===== src/rtl/controle_lcd.sv =====
// Sequencer for a 16x2 HD44780-style character LCD: power-up/init, then
// single-character writes and clear requests through a busy/request handshake.
module controle_lcd #(
  parameter int unsigned T_POWERUP = 750000,
  parameter int unsigned T_EN      = 16,
  parameter int unsigned T_CMD     = 2000,
  parameter int unsigned T_CLEAR   = 82000
) (
  input  logic       clock,
  input  logic       reset,
  input  logic       escreve,
  input  logic       limpa,
  input  logic [4:0] posicao,
  input  logic [7:0] caractere,
  output logic       ocupado,
  output logic       pronto,
  output logic [7:0] LCD_DATA,
  output logic       LCD_RS,
  output logic       LCD_RW,
  output logic       LCD_EN
);

  localparam int unsigned MAX_A = (T_POWERUP > T_CLEAR) ? T_POWERUP : T_CLEAR;
  localparam int unsigned MAX_B = (T_CMD > T_EN) ? T_CMD : T_EN;
  localparam int unsigned T_MAX = (MAX_A > MAX_B) ? MAX_A : MAX_B;
  localparam int unsigned CW    = $clog2(T_MAX + 1);
  localparam int unsigned N_INIT = 5;

  typedef enum logic [2:0] {
    ST_POWERUP,
    ST_SETUP,
    ST_PULSE,
    ST_HOLD,
    ST_WAIT,
    ST_IDLE
  } state_t;

  // Which step of the higher-level sequence the current byte belongs to.
  typedef enum logic [1:0] {
    J_INIT,
    J_ADDR,
    J_DATA,
    J_CLEAR
  } job_t;

  state_t          state;
  job_t            job;
  logic [CW-1:0]   cnt;
  logic [2:0]      init_idx;
  logic            long_wait;
  logic [4:0]      pos;
  logic [7:0]      ch;
  logic [4:0]      cursor;
  logic            cursor_valid;
  logic            wait_done;

  function automatic logic [7:0] init_byte(input logic [2:0] i);
    case (i)
      3'd0:    init_byte = 8'h38;
      3'd1:    init_byte = 8'h38;
      3'd2:    init_byte = 8'h0C;
      3'd3:    init_byte = 8'h01;
      default: init_byte = 8'h06;
    endcase
  endfunction

  // DDRAM set-address command: line 1 at 0x00, line 2 at 0x40.
  function automatic logic [7:0] addr_cmd(input logic [4:0] p);
    addr_cmd = {1'b1, p[4], 2'b00, p[3:0]};
  endfunction

  assign LCD_RW = 1'b0;

  assign wait_done = long_wait ? (cnt == CW'(T_CLEAR - 1)) : (cnt == CW'(T_CMD - 1));

  always_ff @(posedge clock or posedge reset) begin
    if (reset) begin
      state        <= ST_POWERUP;
      job          <= J_INIT;
      cnt          <= '0;
      init_idx     <= '0;
      long_wait    <= 1'b0;
      pos          <= '0;
      ch           <= '0;
      cursor       <= '0;
      cursor_valid <= 1'b0;
      ocupado      <= 1'b1;
      pronto       <= 1'b0;
      LCD_DATA     <= 8'h00;
      LCD_RS       <= 1'b0;
      LCD_EN       <= 1'b0;
    end else begin
      case (state)
        ST_POWERUP: begin
          if (cnt == CW'(T_POWERUP - 1)) begin
            cnt      <= '0;
            job      <= J_INIT;
            init_idx <= '0;
            LCD_RS   <= 1'b0;
            LCD_DATA <= init_byte(3'd0);
            state    <= ST_SETUP;
          end else begin
            cnt <= cnt + CW'(1);
          end
        end

        ST_SETUP: begin
          LCD_EN <= 1'b1;
          cnt    <= '0;
          state  <= ST_PULSE;
        end

        ST_PULSE: begin
          if (cnt == CW'(T_EN - 1)) begin
            LCD_EN <= 1'b0;
            cnt    <= '0;
            state  <= ST_HOLD;
          end else begin
            cnt <= cnt + CW'(1);
          end
        end

        ST_HOLD: begin
          long_wait <= !LCD_RS && (LCD_DATA == 8'h01);
          cnt       <= '0;
          state     <= ST_WAIT;
        end

        ST_WAIT: begin
          if (wait_done) begin
            cnt <= '0;
            case (job)
              J_INIT: begin
                if (init_idx == 3'(N_INIT - 1)) begin
                  pronto       <= 1'b1;
                  cursor       <= '0;
                  cursor_valid <= 1'b1;
                  ocupado      <= 1'b0;
                  state        <= ST_IDLE;
                end else begin
                  init_idx <= init_idx + 3'd1;
                  LCD_RS   <= 1'b0;
                  LCD_DATA <= init_byte(init_idx + 3'd1);
                  state    <= ST_SETUP;
                end
              end
              J_ADDR: begin
                job      <= J_DATA;
                LCD_RS   <= 1'b1;
                LCD_DATA <= ch;
                state    <= ST_SETUP;
              end
              J_DATA: begin
                // The controller does not wrap line 1 into line 2, so the
                // cursor is unknown after the last column of either line.
                cursor       <= pos + 5'd1;
                cursor_valid <= (pos[3:0] != 4'hF);
                ocupado      <= 1'b0;
                state        <= ST_IDLE;
              end
              default: begin
                cursor       <= '0;
                cursor_valid <= 1'b1;
                ocupado      <= 1'b0;
                state        <= ST_IDLE;
              end
            endcase
          end else begin
            cnt <= cnt + CW'(1);
          end
        end

        ST_IDLE: begin
          if (limpa) begin
            job      <= J_CLEAR;
            LCD_RS   <= 1'b0;
            LCD_DATA <= 8'h01;
            ocupado  <= 1'b1;
            state    <= ST_SETUP;
          end else if (escreve) begin
            pos     <= posicao;
            ch      <= caractere;
            ocupado <= 1'b1;
            state   <= ST_SETUP;
            if (cursor_valid && (cursor == posicao)) begin
              job      <= J_DATA;
              LCD_RS   <= 1'b1;
              LCD_DATA <= caractere;
            end else begin
              job      <= J_ADDR;
              LCD_RS   <= 1'b0;
              LCD_DATA <= addr_cmd(posicao);
            end
          end
        end

        default: begin
          state <= ST_POWERUP;
          cnt   <= '0;
        end
      endcase
    end
  end

endmodule


===== config.mk =====
export PLATFORM = asap7
export DESIGN_NAME = controle_lcd
export DESIGN_NICKNAME = d
export VERILOG_FILES = /design/src/rtl/controle_lcd.sv
export SDC_FILE = /design/constraint.sdc
export NUM_CORES = 1
export LEC_CHECK = 0
export ABC_CLOCK_PERIOD_IN_PS = 320
export BUFFER_PORTS_ARGS = -buffer_cell BUFx2_ASAP7_75t_R
export CAP_MARGIN = 20
export CORE_ASPECT_RATIO = 0.75
export CORE_UTILIZATION = 50
export CORNER = BC
export DETAILED_ROUTE_END_ITERATION = 7
export PLACE_DENSITY = 0.7
export SLEW_MARGIN = 5
export SYNTH_ARGS = -nofsm -noshare
export SYNTH_HDL_FRONTEND = slang
export SYNTH_SLANG_ARGS = --single-unit
export TNS_END_PERCENT = 5

===== constraint.sdc =====
# times in ps, capacitances in fF
create_clock -name clock -period 320 [get_ports clock]
set_input_delay 16 -clock clock [delete_from_list [all_inputs] [get_ports clock]]
set_output_delay 16 -clock clock [all_outputs]
set_load 1 [all_outputs]

# After elaboration in Yosys (flattened, before gate mapping)
# Index checks and enable logic that the tools add are counted.
# word_totals
in_bits	17
ff_bits	60
elab_cells	123
out_inout_bits	13
# op_classes
mux	54
n_reduce_logical	20
n_bitwise	2
add_sub_neg	3
eq_ne	30
# op_table
cell	count
$pmux W20 S4	1
$mux W20	3
$mux W8	6
$mux W3	10
$pmux W8 S3	1
$add A20 B1 Y20 const B	1
$eq A20 B11 Y1 const B	1
$eq A20 B17 Y1 const B	1
$eq A20 B20 Y1 const B	1
$eq A20 B4 Y1 const B	1
$pmux W3 S6	1
$pmux W6 S3	1
$pmux W8 S2	1
$pmux W5 S3	1
$reduce_and A5 Y1	3
$mux W1	13
$eq A3 B2 Y1 const B	4
$mux W2	6
$ne A2 B2 Y1 const B	6
$pmux W3 S2	2
$reduce_and A4 Y1	3
$eq A3 B3 Y1 const B	3
$ne A3 B3 Y1 const B	3
$eq A8 B1 Y1 const B	1
24 further kinds	35

# Depth between registers and ports, before layout
# Gate-level depths: netlist of the first run.
# logic_depth
ltp_word	8
depth_mapped	9

# Worst setup path after synthesis of the first run
# OpenSTA, ideal clock, no wires.
# synth_timing
path_kind	reg2reg
from	register cnt[0]
to	register cnt[15]
required_time_ps	305.4
stages_incl_launch_ff	8
arrival_time_ps	219.6
period_less_slack_ps	234.3
setup_ps	14.6
path_slack_ps	85.7
path_cell_list	DFFASRHQNx1 -> OR3x1 -> OR3x1 -> OR3x1 -> BUFx3 -> OR4x1 -> XNOR2x2 -> AND2x2
# synth_between
elab_chain_len	4
elab_cells_between_ends	10
cone_classes	add/sub (1); eq/ne (4); mux (5)
# synth_rtl
element	line	rtl
start: declaration	48	logic [CW-1:0] cnt;
start signal: assignment	103	cnt <= cnt + CW'(1);
start signal: assignment	119	cnt <= cnt + CW'(1);
start signal: assignment	169	cnt <= cnt + CW'(1);
branches (longest 3 deep; another with $add A20 B1 Y20)	n/a	
$pmux W20 S4 (*)	93	case (state)
# Mark *: on every way between the ends.
# A chain may end at the register's enable or synchronous reset.

# Final worst setup path of the first run
# layout_timing
from	register cnt[13]
to	register job[1]
# layout_between
elab_chain_len	4
elab_cells_between_ends	7
cone_classes	eq/ne (5); mux (1); reduce/logical (1)
# layout_rtl
element	line	rtl
$eq A20 B11 Y1 or $eq A20 B17 Y1 (tied branches)	74	assign wait_done = long_wait ? (cnt == CW'(T_CLEAR - 1)) : (cnt == CW'(T_CMD - 1));
$mux W1	74	
$ne A2 B2 Y1 (no source line)	n/a	
$reduce_and A5 Y1 (no source line) (*)	n/a	
end signal: assignment	79	job <= J_INIT;
end signal: assignment	97	job <= J_INIT;
end signal: assignment	148	job <= J_DATA;
end: declaration	47	job_t job;
# Mark *: on every way between the ends. The rest lies on a longest branch, timed or not.

==> reports/summary.txt, run 1 <==
Run status -> finished, violations left
Failing checks -> negative hold slack
Buffer count from post-CTS setup fixing -> 0
Synth Warn # -> 1
Count of cell types in the netlist -> 36
Pin count of the biggest net entering global routing -> 29
Min-delay worst type -> in2async
1st-pass router iterations -> 3
Clk slew on worst S/H paths -> 15 ps
WL/cell -> 1.93 um
Max Transition Viols Final -> 0
GRT overflow -> 0
Final Power -> 0.000445 W
DRT iter0 DRCs -> 113
IO buf count -> 28
# IOs -> 30
Die H -> 11.1 um
Min Hold Slack -> -0.210 ps
Diodes inserted -> 0
Core footprint -> 108 um2
M3 WL post-DR -> 482 um
Mapped Area -> 55.3 um2
Max cap viols -> 0
Worst-path maximum fanout -> 12
Share of layout cells above drive strength 1 -> 32.8%
Die footprint -> 157 um2
Worst Clk Skew -> 2.74 ps
Via-to-Cell Ratio -> 7.20
Worst setup EP type -> flip-flop
Area Growth Syn to Fin -> 16.5%
Die Wd -> 14.1 um
Clock Sinks -> 60
Area after DPL -> 60.7 um2
Vias post-DR -> 4140
Initial Util -> 51.3%
# DRC -> 0
CTS tree -> built
Slew @ Worst Pin -> 92.9 ps
Critical path type -> reg2reg
Arr. time, crit path -> 297 ps
Register area share after synthesis -> 41.1%
Cts bufs inserted -> 9
Fmax -> 3760 MHz
Clock buffer depth -> 2
FP Rows -> 33
Endpoints failing setup -> 0
Most frequent cells in the layout -> 60 x DFFASRHQNx1, 60 x TIEHIx1, 59 x BUFx2
Wire length on M4 -> 135 um
Startpoint types -> flip-flop
Storage cell area -> 22.7 um2
M2 wire length -> 465 um
Headroom to the max-slew limit -> 71.0%
RSZ-0062 raised after global routing -> false
Avg Inst Size Synth -> 0.140 um2
RePlAce Congestion -> 0.554
H-tree Lvls -> 3
Util after Layout -> 59.8%
WL final -> 1110 um
Layout net count -> 521
Yosys reg bits -> 60
Root Driver -> BUFx4
Worst-Skew Late Latency -> 46 ps
Post-route antenna net violation count -> 0
Vias in the first global route -> 3604
VDD IR max -> 3480 uV
Synth Instances -> 394
Fin. Hold Viols -> 1
GRT Overall Usage -> 8.96%
First-pass GRT wire length -> 1770 um
Area of the multi-input gates -> 28.7 um2
Final worst-path cycle share -> 83.1%
Power per cell area -> 6910 nW/um2
Post-layout min period -> 266 ps
Leak pwr -> 35.1 nW
CTS resizes -> 0
Fill count -> 559
Hpwl dp -> 838 um
Worst Path Required -> 351 ps
Setup_tns -> 0 ps
Layout Cell Area excl Fill -> 64.5 um2
==> layout make-up <==
cell class | count | share of cell area (%)
inverters | 46 | 3.12
well taps | 66 | 2.99
clock buffers | 16 | 2.87
repair buffers | 61 | 7.03
multi-input cells | 265 | 44.6
tie cells | 61 | 4.14
flip-flops and latches | 60 | 35.3
==> critical path, cell delays in order, from the launching register on <==
cell         delay, ps
DFFASRHQNx1         62
AND4x1              28
AND5x1              30
OA211x2             25
AO21x1              50
AND5x1              39
OA22x2              17
==> where the power goes <==
part | total, W | internal [W] | switching (W)
clock | 0.000239 | 0.000138 | 0.000101
sequential | 0.000175 | 0.000175 | 0
combinational | 0.0000319 | 0.0000119 | 0.0000200
total | 0.000445 | 0.000325 | 0.000121
==> path summary, 6_finish.rpt <==
path	startpoint	slack [ps]	endpoint	cells after the start
max	cnt[13]	54	job[1]	6
max reg2reg	cnt[13]	54	job[1]	6
max in group asynchronous	reset	238	ocupado	4
min	reset	-0.2	LCD_EN	3
min reg2reg	cursor_valid	44	cursor_valid	1
min in group clock	posicao[4]	1	pos[4]	3
==> cell usage after synthesis <==
cell type	instances	share of area, %
INVx1	46	3.6
OR3x1	19	3.0
OAI22x1	1	0.26
BUFx3	5	0.79
AO222x2	1	0.32
AO32x1	2	0.42
NOR3x1	3	0.87
AO221x1	11	2.9
AO211x2	1	0.42
OR3x2	1	0.18
OAI21x1	10	2.1
XOR2x2	5	1.4
OR5x1	1	0.21
AND2x2	22	3.5
OR4x1	7	1.3
BUFx6f	2	0.53
AO31x2	10	4.2
XNOR2x2	5	1.4
OR2x2	3	0.47
AND4x1	14	2.6
AO21x1	22	3.5
AND5x1	6	1.3
AND3x1	25	4.0
DFFASRHQNx1	60	41
TIEHIx1	1	0.079
BUFx2	14	1.8
AOI211x1	1	0.32
NAND2x1	27	4.3
OA21x2	30	5.5
AO22x1	4	0.95
TIELOx1	1	0.079
OR4x2	1	0.21
NOR2x1	16	2.5
OA211x2	7	1.5
OA22x2	4	1.1
AOI21x1	6	1.3
==> stage by stage <==
stage	setup WS, ps	cells
final	54.1	575
after global placement	60.5	532
after detailed placement	58.2	532
after CTS	55.3	573
after floorplan	85.7	453
after global routing	48.5	575
==> per-layer routing <==
layer | vias up | GRT usage [%] | part of all wire [%]
M7 | - | 0 | 0
M2 | 2300 | 24.0 | 42
M5 | 0 | 2.41 | 2.5
M3 | 257 | 15.1 | 43
M6 | 0 | 0 | 0
M4 | 28 | 2.91 | 12
M1 | 1555 | - | -
==> repair_timing <==
item                                   CTS  global route
setup endpoints to repair                0             0
endpoints found under the hold margin   26             2
hold buffers                            25             2
==> state kept, by name, summed over array words and instances, names as in the netlist <==
signal / flops
cnt: 20
LCD_DATA: 8
ch: 8
cursor: 5
pos: 5
init_idx: 3
state: 3
job: 2
LCD_EN: 1
LCD_RS: 1
cursor_valid: 1
long_wait: 1
ocupado: 1
pronto: 1
==> kinds of logic after synthesis <==
| group | count (synthesis) | share of synthesized area (%) |
|---|---|---|
| AOI/OAI and AO/OA | 110 | 24.7 |
| xor gates and xnor gates | 10 | 2.90 |
| buffers and inverters | 67 | 6.80 |
| DFF | 60 | 41.1 |
| other | 2 | 0.158 |
| and+or+nand+nor | 145 | 24.3 |
No activity file was read; power rests on OpenSTA's default activity.
==> run 2: changes to the inputs <==
- ABC_CLOCK_PERIOD_IN_PS: 320 -> 270
- clock period: 320 -> 270 ps (I/O delays scaled with it)
==> run 2 against run 1 <==
Effect of this change:
- the flow now finishes without violations
- largest cell class unchanged
- die area is the same
- register-to-register slack got worse by 34 ps
- non-clock buffer count is 12 higher
- critical path depth stayed put
- total power increased by 20%
- largest power group unchanged
- utilization is 0.96 points higher
- clock skew grew 0.16 ps
- sequential power is 18% higher
- count of clock-buffer cells in the layout is 3 lower
==> reports/summary.txt, run 2 (same netlist as run 1, synthesis figures left out) <==
Root Driver -> BUFx4
Via-to-Cell Ratio -> 7.17 (-0.43%)
Critical path type -> reg2reg
Setup_tns -> 0 ps (unchanged)
Reg with most FFs -> cnt
Run status -> finished, final reports clean
# IOs -> 30 (unchanged)
Die footprint -> 157 um2 (unchanged)
Final worst-path cycle share -> 92.4% (+9.3 points)
Biggest regs -> cnt (20), LCD_DATA (8), ch (8)
Min-delay worst type -> in2reg
Clock buffer depth -> 2 (unchanged)
Slew @ Worst Pin -> 133 ps (+40.0 ps)
Buffer count from post-CTS setup fixing -> 0 (unchanged)
Psw -> 0.000148 W (+23%)
Vias post-DR -> 4201 (+1.5%)
Clock Sinks -> 60 (unchanged)
Core footprint -> 108 um2 (unchanged)
RSZ-0062 raised after global routing -> false
Initial Util -> 51.3% (unchanged)
Max cap viols -> 0 (unchanged)
Worst Path Required -> 311 ps (-40 ps)
Worst setup EP type -> flip-flop
Share of power burned in registers -> 38.7% (-0.5 points)
GRT Overall Usage -> 9.24% (+0.29 points)
Clock network fraction of total power -> 54.2% (+0.6 points)
Max Transition Viols Final -> 0 (unchanged)
CP cell instances -> NOR3x1 -> AND4x1 -> AND4x1 -> NOR3x1 -> OR3x2 -> OA211x2
DRT iter0 DRCs -> 150 (+33%)
Worst-path maximum fanout -> 14 (+2)
Power per cell area -> 8170 nW/um2 (+18%)
Logic pwr share -> 7.1% (about the same)
Startpoint types -> flip-flop
WL final -> 1140 um (+2.4%)
Max reg flops -> 20 (unchanged)
Fin. Hold Viols -> 0 (-1)
Layout net count -> 533 (+2.3%)
Switching Share -> 27.6% (+0.55 points)
Cts bufs inserted -> 9 (unchanged)
H-tree Lvls -> 3 (unchanged)
Diodes inserted -> 0 (unchanged)
Slowest CP cell -> DFFASRHQNx1
CTS resizes -> 0 (unchanged)
Leak pwr -> 36.6 nW (+4.4%)
Arr. time, crit path -> 291 ps (-7 ps)
GRT overflow -> 0 (unchanged)
Int Power -> 0.000387 W (+19%)
Hpwl dp -> 851 um (+1.6%)
Die Wd -> 14.1 um (unchanged)
Post-route antenna net violation count -> 0 (unchanged)
Worst-Skew Late Latency -> 46 ps (about the same)
CP max stage delay -> 57 ps (-5 ps)
Endpoints failing setup -> 0 (unchanged)
Top delay family on crit path -> simple AND/OR/NAND/NOR gates
First-pass GRT wire length -> 1830 um (+3.5%)
Area Growth Syn to Fin -> 18.4%
Fmax -> 4010 MHz (+6.6%)
Share of layout cells above drive strength 1 -> 34.2% (+1.4 points)
FP Rows -> 33 (unchanged)
WL/cell -> 1.94 um (+0.51%)
Clk slew on worst S/H paths -> 15 ps (about the same)
CTS tree -> built
Pin count of the biggest net entering global routing -> 50 (+72%)
1st-pass router iterations -> 4 (+1)
VDD IR max -> 2540 uV (-27%)
Vias in the first global route -> 3841 (+6.6%)
Die H -> 11.1 um (unchanged)
RePlAce Congestion -> 0.588 (+6.1%)
Worst Clk Skew -> 2.90 ps (+0.158 ps)
# DRC -> 0 (unchanged)
Final Power -> 0.000535 W (+20%)
IO buf count -> 28 (unchanged)
Post-layout min period -> 250 ps (-16.4 ps)
Buf/Inv on CP -> 0 (unchanged)
Most frequent cells in the layout -> 60 x DFFASRHQNx1, 60 x TIEHIx1, 60 x BUFx2
Cts hold-fix bufs -> 32 (+28%)
Headroom to the max-slew limit -> 58.5% (-12 points)
## run 2: cell types whose count changed in the layout (fill, tap and decap cells not counted)
cell	before	now
BUFx3	6	13
INVx4	0	2
BUFx8	1	2
BUFx2	59	60
## run 2: worst paths after layout
check	from	slack, ps	to	depth (start not counted)
worst max-delay path	cnt[0]	20	cnt[17]	6
worst min-delay path	limpa	4	LCD_DATA[0]	4
worst max register to register	cnt[0]	20	cnt[17]	6
worst min register to register	cursor_valid	42	cursor_valid	1
max in group asynchronous	reset	172	cnt[9]	5
min in group asynchronous	reset	5	long_wait	4
## run 2: metal layers
layer / share of wire, % / routed length [um] / vias up / GRT usage, %
M3: 45 / 512 / 283 / 16.6
M6: 0 / 0 / 0 / 0
M2: 41 / 462 / 2308 / 23.8
M1: - / - / 1578 / -
M4: 12 / 137 / 32 / 2.75
M7: 0 / 0 / - / 0
M5: 2.4 / 27 / 0 / 2.55
## run 2: area by class of cell
type,instances,area (um2)
Tap cell,66,1.92
Sequential cell,60,22.7
Clock buffer,13,1.74
Tie cell,61,2.67
Fill cell,575,42.3
Clock inverter,2,0.175
Inverter,46,2.01
Multi-Input combinational cell,265,28.7
Timing Repair Buffer,73,5.51
## run 2: worst min-delay path, stage by stage
cell and delay, ps:
BUFx2 13, AOI211x1 10, OAI21x1 8, OA21x2 16
## run 2: stage by stage
stage	instance area, um2	hold slack, ps	util (%)	cells	setup WS, ps
5_1_grt	65.5	2.39	60.8	586	13.1
3_5_place_dp	61.3	29.2	56.8	539	25.6
6_report	65.5	3.66	60.8	586	20.5
2_1_floorplan	57.9	18.4	-	453	35.7
3_3_place_gp	61.3	28.9	56.8	539	31.6
4_1_cts	65.5	1.68	60.8	586	23.2
## run 2: power by group through the flow
stage                     sequential (W)  combinational [W]  clock [W]
after floorplan                 0.000213          0.0000185          0
after global placement          0.000213          0.0000286          0
after detailed placement        0.000213          0.0000288          0
after CTS                       0.000207          0.0000375   0.000295
after global routing            0.000207          0.0000404   0.000305
final                           0.000207          0.0000381   0.000290
==> run 3: changes to the inputs <==
- ABC_AREA: unset -> 1
==> run 3 against run 2 <==
Effect of this change:
- cell count increased by 19%
- area after synthesis increased by 17%
- largest power group unchanged
- critical path type unchanged
- first-iteration DRC count fell by 55%
- flip-flop and latch count unchanged
- synthesized cell count rose by 28%
- global-route usage is 0.23 points lower
- total power decreased by 5.2%
==> reports/summary.txt, run 3 <==
Top-count cell post-synth -> INVx1
Yosys reg bits -> 60 (unchanged)
Ys flop type -> DFFASRHQNx1
Endpoints failing setup -> 0 (unchanged)
Most frequent cells in the layout -> 80 x INVx1, 62 x NOR2x1, 60 x DFFASRHQNx1, 60 x TIEHIx1, 58 x NAND2x1
Post-layout min period -> 245 ps (-4.71 ps)
Fin. Hold Viols -> 0 (unchanged)
Share of Yosys cell area claimed by the top area cell type -> 35.0% (-6.1 points)
Die H -> 11.9 um (+6.8%)
Worst Clk Skew -> 3.26 ps (+0.357 ps)
Worst Path Required -> 302 ps (-9 ps)
GRT overflow -> 0 (unchanged)
CP max stage delay -> 64 ps (+7 ps)
Area share of fa/ha/maj cells after synthesis -> 0% (unchanged)
Slew @ Worst Pin -> 93.7 ps (-39.2 ps)
Min Hold Slack -> 3.67 ps (+0.00687 ps)
Cts bufs inserted -> 9 (unchanged)
Worst-Skew Late Latency -> 47 ps (about the same)
RSZ-0062 raised after global routing -> false
Vias in the first global route -> 4177 (+8.7%)
Initial Util -> 50.9% (-0.45 points)
Most instantiated cells after synthesis -> 81 x INVx1, 62 x NOR2x1, 60 x DFFASRHQNx1
VDD IR max -> 2630 uV (+3.5%)
Leak pwr -> 40.6 nW (+11%)
DRT iter0 DRCs -> 68 (-55%)
IO buf count -> 28 (unchanged)
1st-pass router iterations -> 4 (unchanged)
Worst-path maximum fanout -> 9 (-5)
Count of cell types in the netlist -> 33 (-8.3%)
WL final -> 1220 um (+7.3%)
Clock Sinks -> 60 (unchanged)
Final Power -> 0.000507 W (-5.2%)
Worst Setup SP -> state[2]
Min-delay worst type -> in2async
Startpoint types -> flip-flop
Final worst-path cycle share -> 90.7% (-1.7 points)
FP Rows -> 36 (+9.1%)
GRT Overall Usage -> 9.01% (-0.23 points)
Reg with most FFs -> cnt
Post-route antenna net violation count -> 0 (unchanged)
Ys async rst share -> 100% (unchanged)
Headroom to the max-slew limit -> 70.7% (+12 points)
# IOs -> 30 (unchanged)
Synth Instances -> 505 (+28%)
Root Driver -> BUFx4
Die footprint -> 180 um2 (+14%)
RePlAce Congestion -> 0.563 (-4.2%)
Worst setup EP type -> flip-flop
Area Growth Syn to Fin -> 14.1%
Area of the multi-input gates -> 35.9 um2 (+25%)
Synth Warn # -> 1 (unchanged)
Clock buffer depth -> 2 (unchanged)
CTS tree -> built
Critical path type -> reg2reg
Power per cell area -> 6850 nW/um2 (-16%)
Compound-Gate Fraction of Synth Area -> 21.4% (-3.3 points)
FF-to-FF setup slack -> 25 ps (+5 ps)
Worst R2R Start -> state[2]
Simple-Gate Fraction of Synth Area -> 29.4% (+5.1 points)
Fmax -> 4080 MHz (+1.9%)
Final WS setup -> 25.2 ps (+4.71 ps)
XOR/XNOR Fraction of Synth Area -> 4.45% (+1.5 points)
Setup_tns -> 0 ps (unchanged)
Mapped Area -> 64.9 um2 (+17%)
Max reg flops -> 20 (unchanged)
Area leader, netlist -> DFFASRHQNx1
Avg Inst Size Synth -> 0.129 um2 (-8.5%)
Run status -> finished, final reports clean
Slowest CP cell -> DFFASRHQNx1
First-pass GRT wire length -> 2050 um (+12%)
Layout net count -> 637 (+20%)
WL/cell -> 1.75 um (-9.8%)
Layout Cell Area excl Fill -> 74.1 um2 (+13%)
Storage cell area -> 22.7 um2 (unchanged)
Synth area leaders -> DFFASRHQNx1 35%, OAI21x1 9.5%, NOR2x1 8.4%
Max Transition Viols Final -> 0 (unchanged)
# DRC -> 0 (unchanged)
CP cell instances -> INVx3 -> AND3x1 -> NAND2x2 -> NOR2x2 -> NOR2x2 -> NAND2x2 -> OAI21x1 -> OAI21x1
Register area share after synthesis -> 35.0% (-6.1 points)
Pre-CTS WS -> 31.9 ps (+6.28 ps)
Vias post-DR -> 4499 (+7.1%)
Via-to-Cell Ratio -> 6.45 (-10%)
Die Wd -> 15.2 um (+7.1%)
Reg2reg path depth -> 8 (+2)
Pin count of the biggest net entering global routing -> 25 (-50%)
Hpwl dp -> 942 um (+11%)
Max cap viols -> 0 (unchanged)
Biggest regs -> cnt (20), LCD_DATA (8), ch (8)
Worst r2r dst -> LCD_DATA[4]
Commonest non-fill, non-tap cell in the layout -> INVx1
Diodes inserted -> 0 (unchanged)
Core footprint -> 128 um2 (+18%)
Area after DPL -> 70.4 um2 (+15%)
Fill count -> 672 (+17%)
H-tree Lvls -> 3 (unchanged)
Main combinational cell family by area after synthesis -> simple AND/OR/NAND/NOR gates
Arr. time, crit path -> 277 ps (-14 ps)
Clk slew on worst S/H paths -> 18 ps (+3 ps)
Share of layout cells above drive strength 1 -> 23.5% (-11 points)
run 3: power by group:
part	internal (W)	switching [W]
combinational	0.0000134	0.0000242
sequential	0.000196	0
clock	0.000136	0.000138
total	0.000345	0.000162
run 3: kinds of logic after synthesis:
family | after synthesis
AO/OA/AOI/OAI | 126
other | 2
AND/OR/NAND/NOR | 191
buffers and inverters | 108
XOR/XNOR | 18
flip-flops | 60
run 3: layer usage:
metal / global-route usage [%] / wire length (um) / vias to the layer above
M1: - / - / 1763
M2: 23.2 / 519 / 2461
M3: 16.1 / 542 / 244
M4: 2.65 / 133 / 31
M5: 2.41 / 27 / 0
M6: 0 / 0 / 0
M7: 0 / 0 / -
run 3: metrics by stage:
| step | std cells | util [%] |
|---|---|---|
| after floorplan | 564 | - |
| after global placement | 655 | 55.2 |
| after detailed placement | 655 | 55.2 |
| after CTS | 697 | 58.1 |
| after global routing | 697 | 58.1 |
| final | 697 | 58.1 |
run 3: timing repair:
item                                   4_1_cts  5_1_grt
endpoints found under the hold margin       45        0
hold buffers                                26        0
setup buffers                                0        0
gates resized for setup                      0        0
run 3: worst max-delay path by stage:
stage | end | slack [ps] | depth (start not counted)
finish | LCD_DATA[4] | 25 | 8
detailed placement | LCD_DATA[3] | 32 | 8
global route | LCD_DATA[4] | 16 | 8
global placement | LCD_DATA[4] | 33 | 8
CTS | LCD_DATA[3] | 29 | 8
floorplan | cnt[16] | 58 | 9
run 3: worst max-delay path: cells and delay by family, from the launching register on:
kind / cells / cell delay (ps)
and+or+nand+nor: 5 / 126
DFF: 1 / 64
AOI/OAI and AO/OA: 2 / 19
buffers and inverters: 1 / 13
run 3: area by class of cell:
cell class | count | share of cell area [%]
well taps | 72 | 2.83
clock buffers | 12 | 1.89
inverters | 89 | 5.55
multi-input cells | 335 | 48.4
repair buffers | 64 | 6.49
tie cells | 61 | 3.60
flip-flops and latches | 60 | 30.7
clock inverters | 4 | 0.512
